<file path="src/rtl/alu_issue_ctrl.sv">
// alu_issue_ctrl: issue-side sequencer for the combinational ALU (operand hold, result capture, write-back handshake).
// Optional compare flags (flag_c/flag_s/flag_z) are built only when P32_ALU_FLAGS_EN is defined.
`ifndef ALU_OPCODE
`define ALU_OPCODE [3:0]
`endif
`ifndef WORD
`define WORD [31:0]
`endif

module alu_issue_ctrl #(
    parameter int LONG_LAT = 4,
    parameter int RD_W     = 5
) (
    input  logic             clk,
    input  logic             rst,
    input  logic             issue_valid,
    output logic             issue_ready,
    input  logic `ALU_OPCODE issue_com,
    input  logic `WORD       issue_a,
    input  logic `WORD       issue_b,
    input  logic [RD_W-1:0]  issue_rd,
    output logic `ALU_OPCODE alu_com,
    output logic `WORD       alu_in0,
    output logic `WORD       alu_in1,
    input  logic `WORD       alu_out,
    output logic             wb_valid,
    input  logic             wb_ready,
    output logic `WORD       wb_data,
    output logic [RD_W-1:0]  wb_rd,
    output logic             wb_we,
    output logic             err_div0,
`ifdef P32_ALU_FLAGS_EN
    output logic             flag_c,
    output logic             flag_s,
    output logic             flag_z,
    output logic             err_op
`else
    output logic             err_op
`endif
);

    localparam logic [3:0] OP_ADD = 4'd0;
    localparam logic [3:0] OP_SUB = 4'd1;
    localparam logic [3:0] OP_MUL = 4'd2;
    localparam logic [3:0] OP_DIV = 4'd3;
    localparam logic [3:0] OP_MOD = 4'd4;
    localparam logic [3:0] OP_AND = 4'd5;
    localparam logic [3:0] OP_OR  = 4'd6;
    localparam logic [3:0] OP_XOR = 4'd7;
    localparam logic [3:0] OP_SHL = 4'd8;
    localparam logic [3:0] OP_SHR = 4'd9;
    localparam logic [3:0] OP_CMP = 4'd10;
    localparam logic [3:0] OP_CGE = 4'd11;
    localparam logic [3:0] OP_CGT = 4'd12;

    localparam int CNT_W = (LONG_LAT > 1) ? $clog2(LONG_LAT) : 1;

    typedef enum logic [1:0] {
        S_IDLE = 2'd0,
        S_EXEC = 2'd1,
        S_DONE = 2'd2
    } state_t;

    function automatic logic is_div(input logic [3:0] c);
        return (c == OP_DIV) || (c == OP_MOD);
    endfunction

    function automatic logic is_long(input logic [3:0] c);
        return (c == OP_MUL) || is_div(c);
    endfunction

    function automatic logic is_shift(input logic [3:0] c);
        return (c == OP_SHL) || (c == OP_SHR);
    endfunction

    function automatic logic is_cmp(input logic [3:0] c);
        return (c == OP_CMP) || (c == OP_CGE) || (c == OP_CGT);
    endfunction

    function automatic logic is_known(input logic [3:0] c);
        return (c <= OP_CGT);
    endfunction

    state_t            state_q, state_d;
    logic [CNT_W-1:0]  cnt_q, cnt_d;
    logic [3:0]        com_q, com_d;
    logic [31:0]       in0_q, in0_d;
    logic [31:0]       in1_q, in1_d;
    logic [31:0]       data_q, data_d;
    logic [RD_W-1:0]   rd_q, rd_d;
    logic              we_q, we_d;
    logic              div0_q, div0_d;
    logic              eop_q, eop_d;
    logic              accept;
    logic              capture;
    logic              b_zero;

    assign issue_ready = !rst && ((state_q == S_IDLE) || ((state_q == S_DONE) && wb_ready));
    assign accept      = issue_valid && issue_ready;
    assign capture     = (state_q == S_EXEC) && (cnt_q == '0);
    assign b_zero      = (issue_b == 32'd0);

    always_comb begin
        state_d = state_q;
        cnt_d   = cnt_q;
        com_d   = com_q;
        in0_d   = in0_q;
        in1_d   = in1_q;
        data_d  = data_q;
        rd_d    = rd_q;
        we_d    = we_q;
        div0_d  = div0_q;
        eop_d   = eop_q;

        case (state_q)
            S_IDLE: begin
                if (accept) begin
                    state_d = S_EXEC;
                end
            end
            S_EXEC: begin
                if (cnt_q == '0) begin
                    state_d = S_DONE;
                end else begin
                    cnt_d = cnt_q - 1'b1;
                end
            end
            S_DONE: begin
                if (wb_ready) begin
                    state_d = accept ? S_EXEC : S_IDLE;
                end
            end
            default: state_d = S_IDLE;
        endcase

        // Result selection: ALU output is only trusted for ops that write the register file.
        if (capture) begin
            data_d = '0;
            we_d   = 1'b0;
            div0_d = 1'b0;
            eop_d  = 1'b0;
            if (!is_known(com_q)) begin
                eop_d = 1'b1;
            end else if (is_cmp(com_q)) begin
                data_d = '0;
            end else if (is_div(com_q) && (in1_q == 32'd0)) begin
                data_d = (com_q == OP_DIV) ? 32'hFFFF_FFFF : in0_q;
                div0_d = 1'b1;
            end else begin
                data_d = alu_out;
                we_d   = 1'b1;
            end
        end

        if (accept) begin
            com_d = issue_com;
            in0_d = issue_a;
            in1_d = is_shift(issue_com) ? {27'b0, issue_b[4:0]} : issue_b;
            rd_d  = issue_rd;
            // Divide by zero never waits on the ALU, so it takes the short path.
            cnt_d = (is_long(issue_com) && !(is_div(issue_com) && b_zero))
                    ? CNT_W'(LONG_LAT - 1) : '0;
        end
    end

    always_ff @(posedge clk) begin
        if (rst) begin
            state_q <= S_IDLE;
            cnt_q   <= '0;
            com_q   <= '0;
            in0_q   <= '0;
            in1_q   <= '0;
            data_q  <= '0;
            rd_q    <= '0;
            we_q    <= 1'b0;
            div0_q  <= 1'b0;
            eop_q   <= 1'b0;
        end else begin
            state_q <= state_d;
            cnt_q   <= cnt_d;
            com_q   <= com_d;
            in0_q   <= in0_d;
            in1_q   <= in1_d;
            data_q  <= data_d;
            rd_q    <= rd_d;
            we_q    <= we_d;
            div0_q  <= div0_d;
            eop_q   <= eop_d;
        end
    end

    assign alu_com  = com_q;
    assign alu_in0  = in0_q;
    assign alu_in1  = in1_q;
    assign wb_valid = (state_q == S_DONE);
    assign wb_data  = data_q;
    assign wb_rd    = rd_q;
    assign wb_we    = we_q;
    assign err_div0 = div0_q;
    assign err_op   = eop_q;

`ifdef P32_ALU_FLAGS_EN
    // Flags packed as {c, s, z}; unsigned compare of the held operands.
    function automatic logic [2:0] cmp_flags(input logic [3:0] c, input logic [31:0] a,
                                             input logic [31:0] b);
        logic [2:0] f;
        f = 3'b000;
        case (c)
            OP_CMP:  f = (a == b) ? 3'b001 : 3'b000;
            OP_CGE:  f = (a >= b) ? 3'b101 : 3'b010;
            OP_CGT:  f = (a > b)  ? 3'b100 : 3'b011;
            default: f = 3'b000;
        endcase
        return f;
    endfunction

    logic [2:0] flags_q, flags_d;

    always_comb begin
        flags_d = flags_q;
        if (capture && is_cmp(com_q)) begin
            flags_d = cmp_flags(com_q, in0_q, in1_q);
        end
    end

    always_ff @(posedge clk) begin
        if (rst) begin
            flags_q <= 3'b000;
        end else begin
            flags_q <= flags_d;
        end
    end

    assign flag_c = flags_q[2];
    assign flag_s = flags_q[1];
    assign flag_z = flags_q[0];
`endif

endmodule

</file>
<file path="config.mk">
export PLATFORM = ihp-sg13g2
export DESIGN_NAME = alu_issue_ctrl
export DESIGN_NICKNAME = d
export VERILOG_FILES = /design/src/rtl/alu_issue_ctrl.sv
export SDC_FILE = /design/constraint.sdc
export NUM_CORES = 1
export LEC_CHECK = 0
export ABC_AREA = 1
export ABC_CLOCK_PERIOD_IN_PS = 1600
export BUFFER_PORTS_ARGS = -buffer_cell sg13g2_buf_4
export CAP_MARGIN = 20
export CORE_ASPECT_RATIO = 2
export CORE_UTILIZATION = 40
export DETAILED_ROUTE_END_ITERATION = 10
export PLACE_DENSITY = 0.66
export SETUP_SLACK_MARGIN = 0.2
export SKIP_CTS_REPAIR_TIMING = 1
export SLEW_MARGIN = 20
export SYNTH_ARGS = -nofsm -noshare
export SYNTH_HDL_FRONTEND = slang
export SYNTH_SLANG_ARGS = --single-unit
</file>
<file path="constraint.sdc">
create_clock -name clk -period 1.6 [get_ports clk]
set_clock_uncertainty 0.2 [all_clocks]
set_input_delay 0.48 -clock clk [delete_from_list [all_inputs] [get_ports clk]]
set_output_delay 0.48 -clock clk [all_outputs]
set_load 0.01 [all_outputs]
</file>
* Word level (Yosys, flattened, before mapping) *
Index checks and enable logic that the tools add are counted.

cells by class
  add/subtract/negate cells = 1
  reduce and logical (&&, ||, !) cells = 23
  equality and inequality tests = 16
  muxes and demuxes = 21
  order comparisons = 1

operator list
  kind                                                 number
  2-to-1 mux 32 bit                                    5
  logical NOT 32 bit                                   2
  equality test 4 bit, second input constant           5
  2-to-1 mux 2 bit                                     7
  equality test 4 x 2 -> 1 bit, second input constant  3
  equality test 4 x 3 -> 1 bit, second input constant  2
  2-to-1 mux 1 bit                                     8
  logical AND 1 bit                                    7
  logical OR 1 bit                                     7
  case mux 2 bit (3 select lines)                      1
  <= comparator 4 bit, second input constant           1
  logical NOT 2 bit                                    2
  != test 2 x 1 -> 1 bit, second input constant        2
  != test 2 bit, second input constant                 2
  AND reduction 3 bit                                  1
  equality test 2 x 1 -> 1 bit, second input constant  1
  equality test 2 bit, second input constant           1
  logical NOT 1 bit                                    2
  AND reduction 2 bit                                  1
  nonzero test 2 bit                                   1
  subtractor 2 x 1 -> 2 bit, second input constant     1

word-level totals
  output and inout port bits = 110
  word-level logic and storage cells = 72
  input bits = 109
  flip-flop bits (word level) = 112

* Longest topological paths before layout *
Gate-level depths: netlist of run 1.

  word-level depth = 8
  mapped depth = 11

* Least setup slack after synthesis of run 1 *
OpenSTA, ideal clock, no wires.

  kind = input port to flip-flop
  start point = in rst
  end point = reg cnt_q[0]
  setup slack = 0.075 ns
  stages = 10
  data required time = 1.276 ns
  library setup time = 0.124 ns
  arrival = 1.201 ns
  cells stage by stage = buf_4 > inv_4 > nand2_1 > a21oi_1 > nand2_1 > buf_4 > buf_8 > a21oi_1 > nand2_1 > a21oi_1

between the ends
  cells in the longest elaborated chain, start to end = 5

RTL lines
  what                                                           line  RTL
  start, declared                                                15    input logic rst,
  logical NOT 1 bit *                                            98    assign issue_ready = !rst && ((state_q == S_IDLE) || ((state_q == S_DONE) && wb_ready));
  logical AND 1 bit *                                            98
  named net issue_ready                                          17    output logic issue_ready,
  logical AND 1 bit *                                            99    assign accept = issue_valid && issue_ready;
  != test 2 bit (no line) or nonzero test 2 bit (tied branches)  --
  AND reduction 2 bit (no line)                                  --
  end signal, assigned                                           180   cnt_q <= cnt_d;
  end, declared                                                  85    logic [CNT_W-1:0] cnt_q, cnt_d;

Mark *: on every way through the listed nets, which the timed path passes. The rest lies on a longest branch.
A chain may end at the register's enable or synchronous reset.

* Worst setup path after layout of run 1 *
  start point = in rst
  end point = out issue_ready

between the ends
  cells in the longest elaborated chain, start to end = 2

RTL lines
  what               line
  logical NOT 1 bit  98
  logical AND 1 bit  98
  end, declared      17

No other way between the ends.

==> impl_metrics.env, run 1 <==
export IMPL_status="finished, violations left"
export IMPL_failed_checks="fanout limit"
export IMPL_insertion_delay_ps=300
export IMPL_cap_violations=0
export IMPL_ys_seq_area_share_pct=52.1
export IMPL_num_fill_cells=1388
export IMPL_clock_tree_root_cell="buf_8"
export IMPL_clk_pin_slew_ps=30
export IMPL_multi_input_area_sq_mm=0.00406
export IMPL_die_area_sq_mm=0.0396
export IMPL_r2r_end="wb_data[27]$_SDFFE_PP0P_"
export IMPL_setup_violations=0
export IMPL_htree_levels=4
export IMPL_io_pins=219
export IMPL_hold_slack_ps=88.6
export IMPL_grt_pass1_vias=5674
export IMPL_drive_above_1_share_pct=34.6
export IMPL_layout_common_cells="buf_4 (230), nand3_1 (114), tiehi (112)"
export IMPL_layout_nets=1231
export IMPL_numCtsBuffers=17
export IMPL_clock_path_buffers=2
export IMPL_grt_setup_unrepaired="true"
export IMPL_total_leakage_power_nw=725
export IMPL_io_buffers=218
export IMPL_grt_remaining_overflow=0
export IMPL_dp_slack_ps=8.54
export IMPL_setup_slack_ps=113
export IMPL_die_height_um=265
export IMPL_vias_per_cell=5.00
export IMPL_ys_ff_latch=112
export IMPL_fin_cells=1120
export IMPL_grt_first_pass_wirelength_mm=40.5
export IMPL_tightestPinTransition_ps=256
export IMPL_r2r_slack_ps=150
export IMPL_fmax_mhz=672
export IMPL_final_common_cell="buf_4"
export IMPL_finalMaxSlewViolations=0
export IMPL_hold_path_class="flip-flop to flip-flop"
export IMPL_core_area_sq_mm=0.0259
export IMPL_whs_path_depth=2
export IMPL_rr_startpoint="alu_in1[1]$_SDFFE_PP0P_"
export IMPL_syn_area_sq_mm=0.0105
export IMPL_drv_fanout=1
export IMPL_wl_per_cell_um=24.2
export IMPL_cts_sink_count=112
export IMPL_vias=5604
export IMPL_start_kind="input pin"
export IMPL_cp_required_ps=920
export IMPL_end_kind="primary output"
export IMPL_drtPass1Iterations=4
export IMPL_area_growth_pct=54.1
export IMPL_antenna_left=0
export IMPL_total_power_mw=7.31
export IMPL_cts_tree="done"
export IMPL_yosys_cell_types_count=24
export IMPL_synth_cells=709
export IMPL_drtIter0Drc=228
export IMPL_n_tap_cell=0
export IMPL_place_gp_congestion=0.577
export IMPL_slew_headroom_pct=89.8
export IMPL_hpwl_mm=22.6
export IMPL_diodes=0
export IMPL_tns_ps=0
export IMPL_drc=0
export IMPL_initial_core_util_pct=40.7
export IMPL_fin_crit_sh_pct=93.0
export IMPL_finalCriticalPeriod_ps=1490
export IMPL_antenna_found_initial=0
export IMPL_track_usage_pct=9.33
export IMPL_critical_path_class="input pin to primary output"
export IMPL_yosys_warnings=1
export IMPL_rows=60
export IMPL_power_per_cell_area_mw_per_mm2=450
export IMPL_fp_dieW_um=150
export IMPL_avgSynthCellArea_sq_um=14.9
export IMPL_dp_cells=1070
export IMPL_cp_max_fo=3
export IMPL_hold_path_startpoint="err_op$_SDFFE_PP0P_"
export IMPL_grt_max_degree=17
export IMPL_seqCellArea_sq_mm=0.00555
export IMPL_hold_end="err_op$_SDFFE_PP0P_"
export IMPL_reg2regPathDepth=11
export IMPL_vdd_drop_max_uv=9200
export IMPL_hold_viol=0
export IMPL_arrival_ps=810
export IMPL_wirelength_mm=27.1
[worst max-delay path by stage]
stage / startpoint / slack (ps) / endpoint
6_report: rst / 110 / issue_ready
5_1_grt: alu_in1[1]$_SDFFE_PP0P_ / 70 / wb_data[27]$_SDFFE_PP0P_
4_1_cts: alu_in1[0]$_SDFFE_PP0P_ / 30 / wb_data[10]$_SDFFE_PP0P_
3_5_place_dp: wb_ready / 9 / wb_rd[2]$_SDFFE_PP0P_
3_3_place_gp: rst / 20 / alu_in1[30]$_SDFFE_PP0P_
2_1_floorplan: rst / 170 / cnt_q[0]$_SDFFE_PP0P_
[layout make-up]
cell class                      count  share of cell area (%)
Timing Repair Buffer              336                    28.1
Clock buffer                       17                    4.61
Tie cell                          112                    5.00
Multi-Input combinational cell    454                    25.0
Inverter                           89                    3.17
Sequential cell                   112                    34.2
[where the power goes]
part	internal, mW	switching [mW]
registers	4.02	0.0880
logic	0.493	0.420
clock network	1.50	0.786
total	6.01	1.29
[flip-flops by register name, indices dropped and copies added (netlist names)]
register	count
alu_in0	32
alu_in1	32
cnt_q	2
wb_data	32
state_q	2
wb_rd	5
alu_com	4
err_op	1
err_div0	1
wb_we	1
[through the flow]
step | area, sq um | utilization, %
finish | 16200 | 62.7
global route | 16200 | 62.7
CTS | 15600 | 60.2
detailed placement | 14800 | 57.3
global placement | 14800 | 57.3
floorplan | 11500 | -
[cells by family after synthesis]
group	share of synthesized area (%)
AO/OA/AOI/OAI	10.3
XOR/XNOR	0.138
AND/OR/NAND/NOR	27.1
buffers and inverters	10.3
other	0.0689
flip-flops	52.1
[layer usage]
| metal | routed length (um) | track usage (%) | part of all wire [%] |
|---|---|---|---|
| Metal5 | 3 | 0 | 0.011 |
| Metal2 | 14700 | 23.9 | 54 |
| Metal3 | 11900 | 14.3 | 44 |
| Metal4 | 520 | 0 | 1.9 |
[Yosys cell counts]
master    number  area (sq um)
xnor2_1        1          14.5
nor2_2         2          21.8
buf_4          9           131
nor3_1        30           272
a21oi_1       68           617
nor2b_1        3          27.2
nand2_1       54           392
tiehi          1          7.26
inv_4          2          21.8
inv_1         87           474
nor4_1         5          54.4
nand2b_1       4          36.3
buf_8          7           165
nor2b_2        1          12.7
nand3_1      114          1030
dfrbpq_1     112          5490
or4_1          1          14.5
and2_1         2          18.1
o21ai_1       52           472
buf_1         21           152
nand2_2       31           337
buf_2         16           145
nand4_1        2          21.8
nor2_1        84           610
[worst max-delay path: stages]
cell and delay, ps:
buf_8 60, inv_8 20, nand2_2 40, a21oi_2 100, buf_8 100
Note: power is estimated with default switching activity, not from simulation.
==> run 2: changes to the inputs <==
--- a/config.mk
+++ b/config.mk
@@ -7,7 +7,7 @@
 export LEC_CHECK = 0
 export ABC_AREA = 1
 export ABC_CLOCK_PERIOD_IN_PS = 1600
-export BUFFER_PORTS_ARGS = -buffer_cell sg13g2_buf_4
+export BUFFER_PORTS_ARGS = -buffer_cell sg13g2_buf_2
 export CAP_MARGIN = 20
 export CORE_ASPECT_RATIO = 2
 export CORE_UTILIZATION = 40
@@ -19,3 +19,4 @@
 export SYNTH_ARGS = -nofsm -noshare
 export SYNTH_HDL_FRONTEND = slang
 export SYNTH_SLANG_ARGS = --single-unit
+export TNS_END_PERCENT = 50
==> run 2 against run 1 <==
Compared with the run above: global-route usage down 0.18 points; the flow still finishes with violations (fanout limit); sequential share of layout area up 3.2 points; highest routed layer is now Metal4; combinational power decreased by 17%; non-clock buffer count shrank 16; die area unchanged; critical endpoint unchanged; wire length down 0.99%.
==> impl_metrics.env, run 2 (same netlist as run 1, synthesis figures left out) <==
export IMPL_route_metal3_wl_mm=11.7
export IMPL_io_pins=219
export IMPL_track_usage_pct=9.15
export IMPL_wirelength_mm=26.9
export IMPL_clock_tree_root_cell="buf_8"
export IMPL_grt_remaining_overflow=0
export IMPL_vdd_drop_max_uv=10300
export IMPL_hpwl_mm=22.2
export IMPL_clk_pin_slew_ps=30
export IMPL_area_growth_pct=40.0
export IMPL_cpLargestDelayFamily="buffers and inverters"
export IMPL_fmax_mhz=688
export IMPL_combPwrFrac_pct=10.6
export IMPL_slew_headroom_pct=92.2
export IMPL_critPathLaunch="rst"
export IMPL_drc=0
export IMPL_tightestPinTransition_ps=196
export IMPL_finalMaxSlewViolations=0
export IMPL_layout_nets=1215
export IMPL_die_area_sq_mm=0.0396
export IMPL_htree_levels=4
export IMPL_crit_buf_inv=3
export IMPL_layout_common_cells="buf_2 (232), nand3_1 (114), tiehi (112)"
export IMPL_critical_path_class="input pin to primary output"
export IMPL_hold_viol=0
export IMPL_rr_startpoint="alu_in1[5]$_SDFFE_PP0P_"
export IMPL_insertion_delay_ps=300
export IMPL_grt_first_pass_wirelength_mm=39.9
export IMPL_arrival_ps=770
export IMPL_antenna_found_initial=0
export IMPL_wirelength_metal2_mm=14.2
export IMPL_p_sw_share_pct=18.0
export IMPL_cts_sink_count=112
export IMPL_drive_above_1_share_pct=31.4
export IMPL_grt_pass1_vias=5707
export IMPL_drtPass1Iterations=4
export IMPL_p_sw_mw=1.28
export IMPL_initial_core_util_pct=40.7
export IMPL_power_per_cell_area_mw_per_mm2=484
export IMPL_dp_cells=1076
export IMPL_finalCriticalPeriod_ps=1450
export IMPL_clock_path_buffers=2
export IMPL_total_leakage_power_nw=777
export IMPL_grt_max_degree=17
export IMPL_dr_wl_metal4_mm=1.03
export IMPL_failed_checks="fanout limit"
export IMPL_grt_setup_unrepaired="true"
export IMPL_wl_per_cell_um=24.3
export IMPL_vias_per_cell=5.08
export IMPL_hold_path_startpoint="err_op$_SDFFE_PP0P_"
export IMPL_cp_max_fo=4
export IMPL_rows=60
export IMPL_p_int_mw=5.86
export IMPL_io_buffers=218
export IMPL_fin_crit_sh_pct=90.9
export IMPL_setup_slack_ps=146
export IMPL_antenna_left=0
export IMPL_vias=5606
export IMPL_fin_util_pct=57.0
export IMPL_num_fill_cells=1509
export IMPL_place_gp_congestion=0.559
export IMPL_pwr_share_clk_pct=32.1
export IMPL_numCtsBuffers=17
export IMPL_final_common_cell="buf_2"
export IMPL_cp_required_ps=920
export IMPL_drtIter0Drc=316
export IMPL_cts_tree="done"
export IMPL_status="finished, violations left"
export IMPL_top_layer_used="Metal4"
export IMPL_fp_dieW_um=150
export IMPL_drv_fanout=1
export IMPL_cap_violations=0
export IMPL_seqPwrFrac_pct=57.4
export IMPL_dp_slack_ps=-10.8
export IMPL_setup_violations=0
export IMPL_fin_cells=1104
export IMPL_end_kind="primary output"
export IMPL_worst_path_max_delay_cell="buf_2"
export IMPL_path_cells="buf_8, inv_8, nand2_2, a21oi_2, buf_2"
export IMPL_diodes=0
export IMPL_start_kind="input pin"
export IMPL_die_height_um=265
export IMPL_core_area_sq_mm=0.0259
export IMPL_slowest_delay_ps=100
export IMPL_hold_path_class="flip-flop to flip-flop"
export IMPL_n_tap_cell=0
==> run 2: cell types whose count changed in the layout (fill, tap and decap cells not counted), moves of 2 or more <==
cell / previous run / this run
dfrbpq_1: 77 / 96
nor2_2: 15 / 11
inv_1: 84 / 86
buf_16: 20 / 18
buf_2: 20 / 232
dfrbpq_2: 35 / 16
buf_4: 230 / 8
inv_2: 3 / 1
buf_1: 66 / 62
nor2b_1: 1 / 3
nor2b_2: 3 / 1
nor2_1: 71 / 75
==> run 2: worst paths after layout <==
path | end | slack (ps) | cells past startpoint
max | issue_ready | 150 | 5
min | err_op$_SDFFE_PP0P_ | 90 | 2
max reg2reg | wb_data[5]$_SDFFE_PP0P_ | 190 | 11
min reg2reg | err_op$_SDFFE_PP0P_ | 90 | 2
==> run 2: power by group through the flow <==
| stage | registers (mW) | logic [mW] | clock network, mW |
|---|---|---|---|
| floorplan | 4.13 | 0.368 | 0 |
| global placement | 4.12 | 0.719 | 0 |
| detailed placement | 4.13 | 0.724 | 0 |
| CTS | 4.09 | 0.728 | 2.35 |
| global route | 4.11 | 0.845 | 2.43 |
| finish | 4.10 | 0.755 | 2.29 |
==> run 2: metal layers <==
metal / track usage, % / vias up
Metal1: - / 3078
Metal2: 23.6 / 2427
Metal3: 13.8 / 101
Metal4: 0.125 / 0
Metal5: 0 / -
==> run 2: cell type report <==
| class | instances | area [sq um] | area share, % |
|---|---|---|---|
| sequential | 112 | 5520 | 37.4 |
| clock buffer | 17 | 749 | 5.08 |
| tie | 112 | 813 | 5.51 |
| multi-input combinational | 454 | 4030 | 27.3 |
| inverter | 89 | 512 | 3.47 |
| timing repair buffer | 320 | 3140 | 21.3 |
==> run 2: worst register-to-register path, delay by kind of cell (launching register included) <==
kind            cells  stage delay (ps)
buf+inv             3              270
simple gates        7              570
flops               1              190
compound gates      1               70
==> run 2: metrics by stage <==
| step | area, sq um | power (mW) | TNS, ps | hold WS [ps] |
|---|---|---|---|---|
| after CTS | 14400 | 7.17 | 0 | 99.2 |
| after global routing | 14800 | 7.39 | 0 | 122 |
| after floorplan | 11500 | 4.50 | 0 | 90.7 |
| final | 14800 | 7.14 | 0 | 92.0 |
| after global placement | 13700 | 4.84 | -2.81 | 77.1 |
| after detailed placement | 13700 | 4.85 | -36.2 | 89.0 |
==> run 3: changes to the inputs <==
--- a/config.mk
+++ b/config.mk
@@ -12,6 +12,7 @@
 export CORE_ASPECT_RATIO = 2
 export CORE_UTILIZATION = 40
 export DETAILED_ROUTE_END_ITERATION = 10
+export GPL_TIMING_DRIVEN = 0
 export PLACE_DENSITY = 0.66
 export SETUP_SLACK_MARGIN = 0.2
 export SKIP_CTS_REPAIR_TIMING = 1
==> run 3 against run 2 <==
Compared with the run above: the run still ends with fanout limit unresolved; die area did not move; largest power group unchanged; register-to-register slack got worse by 100 ps; wire length rose by 17%; fmax fell by 7.4%; clock power barely moved; total power rose by 2.8%.
==> impl_metrics.env, run 3 (same netlist as run 1, synthesis figures left out) <==
export IMPL_status="finished, violations left"
export IMPL_failed_checks="fanout limit"
export IMPL_fin_util_pct=61.5
export IMPL_area_growth_pct=51.2
export IMPL_grt_first_pass_wirelength_mm=43.2
export IMPL_start_kind="input pin"
export IMPL_place_gp_congestion=0.561
export IMPL_hold_path_startpoint="wb_rd[3]$_SDFFE_PP0P_"
export IMPL_total_leakage_power_nw=727
export IMPL_slowest_delay_ps=110
export IMPL_end_kind="primary output"
export IMPL_cts_sink_count=112
export IMPL_die_height_um=265
export IMPL_wirelength_mm=31.5
export IMPL_die_area_sq_mm=0.0396
export IMPL_final_common_cell="buf_2"
export IMPL_cts_tree="done"
export IMPL_fmax_mhz=637
export IMPL_layout_common_cells="buf_2 (243), nand3_1 (114), tiehi (112)"
export IMPL_path_cells="buf_16, buf_16, inv_8, nand2_2, a21oi_2, buf_2"
export IMPL_grt_setup_unrepaired="true"
export IMPL_drtPass1Iterations=5
export IMPL_hold_viol=0
export IMPL_fin_crit_sh_pct=98.2
export IMPL_drive_above_1_share_pct=34.5
export IMPL_vias_per_cell=5.26
export IMPL_finish_instance_area_sq_mm=0.0159
export IMPL_clk_pin_slew_ps=30
export IMPL_worst_path_max_delay_cell="buf_2"
export IMPL_n_tap_cell=0
export IMPL_drtIter0Drc=330
export IMPL_power_per_cell_area_mw_per_mm2=461
export IMPL_hold_slack_ps=90.2
export IMPL_tightestPinTransition_ps=221
export IMPL_placed_area_sq_mm=0.0138
export IMPL_fin_cells=1136
export IMPL_tns_ps=0
export IMPL_setup_slack_ps=29.1
export IMPL_layout_nets=1247
export IMPL_grt_pass1_vias=5816
export IMPL_critical_path_class="input pin to primary output"
export IMPL_setup_violations=0
export IMPL_dp_slack_ps=-724
export IMPL_r2r_slack_ps=90
export IMPL_slew_headroom_pct=91.2
export IMPL_fp_dieW_um=150
export IMPL_arrival_ps=890
export IMPL_use_metal4_pct=0.159
export IMPL_use_metal2_pct=27.4
export IMPL_total_power_mw=7.34
export IMPL_track_usage_pct=10.2
export IMPL_antenna_found_initial=0
export IMPL_io_pins=219
export IMPL_clock_path_buffers=2
export IMPL_grt_max_degree=17
export IMPL_top_usage_layer="Metal2"
export IMPL_diodes=0
export IMPL_drv_fanout=1
export IMPL_wl_per_cell_um=27.8
export IMPL_num_fill_cells=1445
export IMPL_grt_remaining_overflow=0
export IMPL_vdd_drop_max_uv=7900
export IMPL_dp_cells=1087
export IMPL_metal3_usage_pct=14.7
export IMPL_hold_path_class="flip-flop to flip-flop"
export IMPL_rr_startpoint="alu_in1[31]$_SDFFE_PP0P_"
export IMPL_cap_violations=0
export IMPL_drc=0
export IMPL_insertion_delay_ps=290
export IMPL_antenna_left=0
export IMPL_numCtsBuffers=17
export IMPL_vias=5981
export IMPL_io_buffers=217
export IMPL_critPathLaunch="rst"
export IMPL_core_area_sq_mm=0.0259
export IMPL_crit_buf_inv=4
export IMPL_finalMaxSlewViolations=0
export IMPL_cp_required_ps=920
export IMPL_rows=60
export IMPL_htree_levels=4
export IMPL_cpLargestDelayFamily="buffers and inverters"
export IMPL_cp_common_cell="buf_16"
export IMPL_cp_max_fo=5
export IMPL_hpwl_mm=25.4
export IMPL_clock_tree_root_cell="buf_8"
export IMPL_initial_core_util_pct=40.7
export IMPL_finalCriticalPeriod_ps=1570
-- run 3: worst paths after layout --
path                         endpoint  cells past startpoint
min             wb_rd[3]$_SDFFE_PP0P_                      2
min reg2reg     wb_rd[3]$_SDFFE_PP0P_                      2
max                       issue_ready                      6
max reg2reg  wb_data[31]$_SDFFE_PP0P_                     10
-- run 3: metal layers --
layer | routed length, um | up-vias
Metal5 | 0 | -
Metal4 | 1680 | 0
Metal3 | 12700 | 201
Metal2 | 17100 | 2644
Metal1 | - | 3136
-- run 3: area by class of cell --
cell class              count  area (sq um)  area share (%)
plain buffers              53           942            5.91
clock buffers              17           749            4.70
inverters                  89           510            3.20
multi-input cells         454          4080            25.6
flip-flops and latches    112          5520            34.6
tie cells                 112           813            5.10
repair buffers            299          3320            20.8
-- run 3: power by group --
group | internal [mW] | total, mW | switching [mW]
registers | 4.01 | 4.10 | 0.0888
logic | 0.468 | 0.936 | 0.468
clock network | 1.50 | 2.30 | 0.804
-- run 3: worst register-to-register path, delay by kind of cell, from the launching register on --
family	cells	stage delay, ps
compound gates	1	70
buf+inv	3	320
flops	1	200
simple gates	6	610
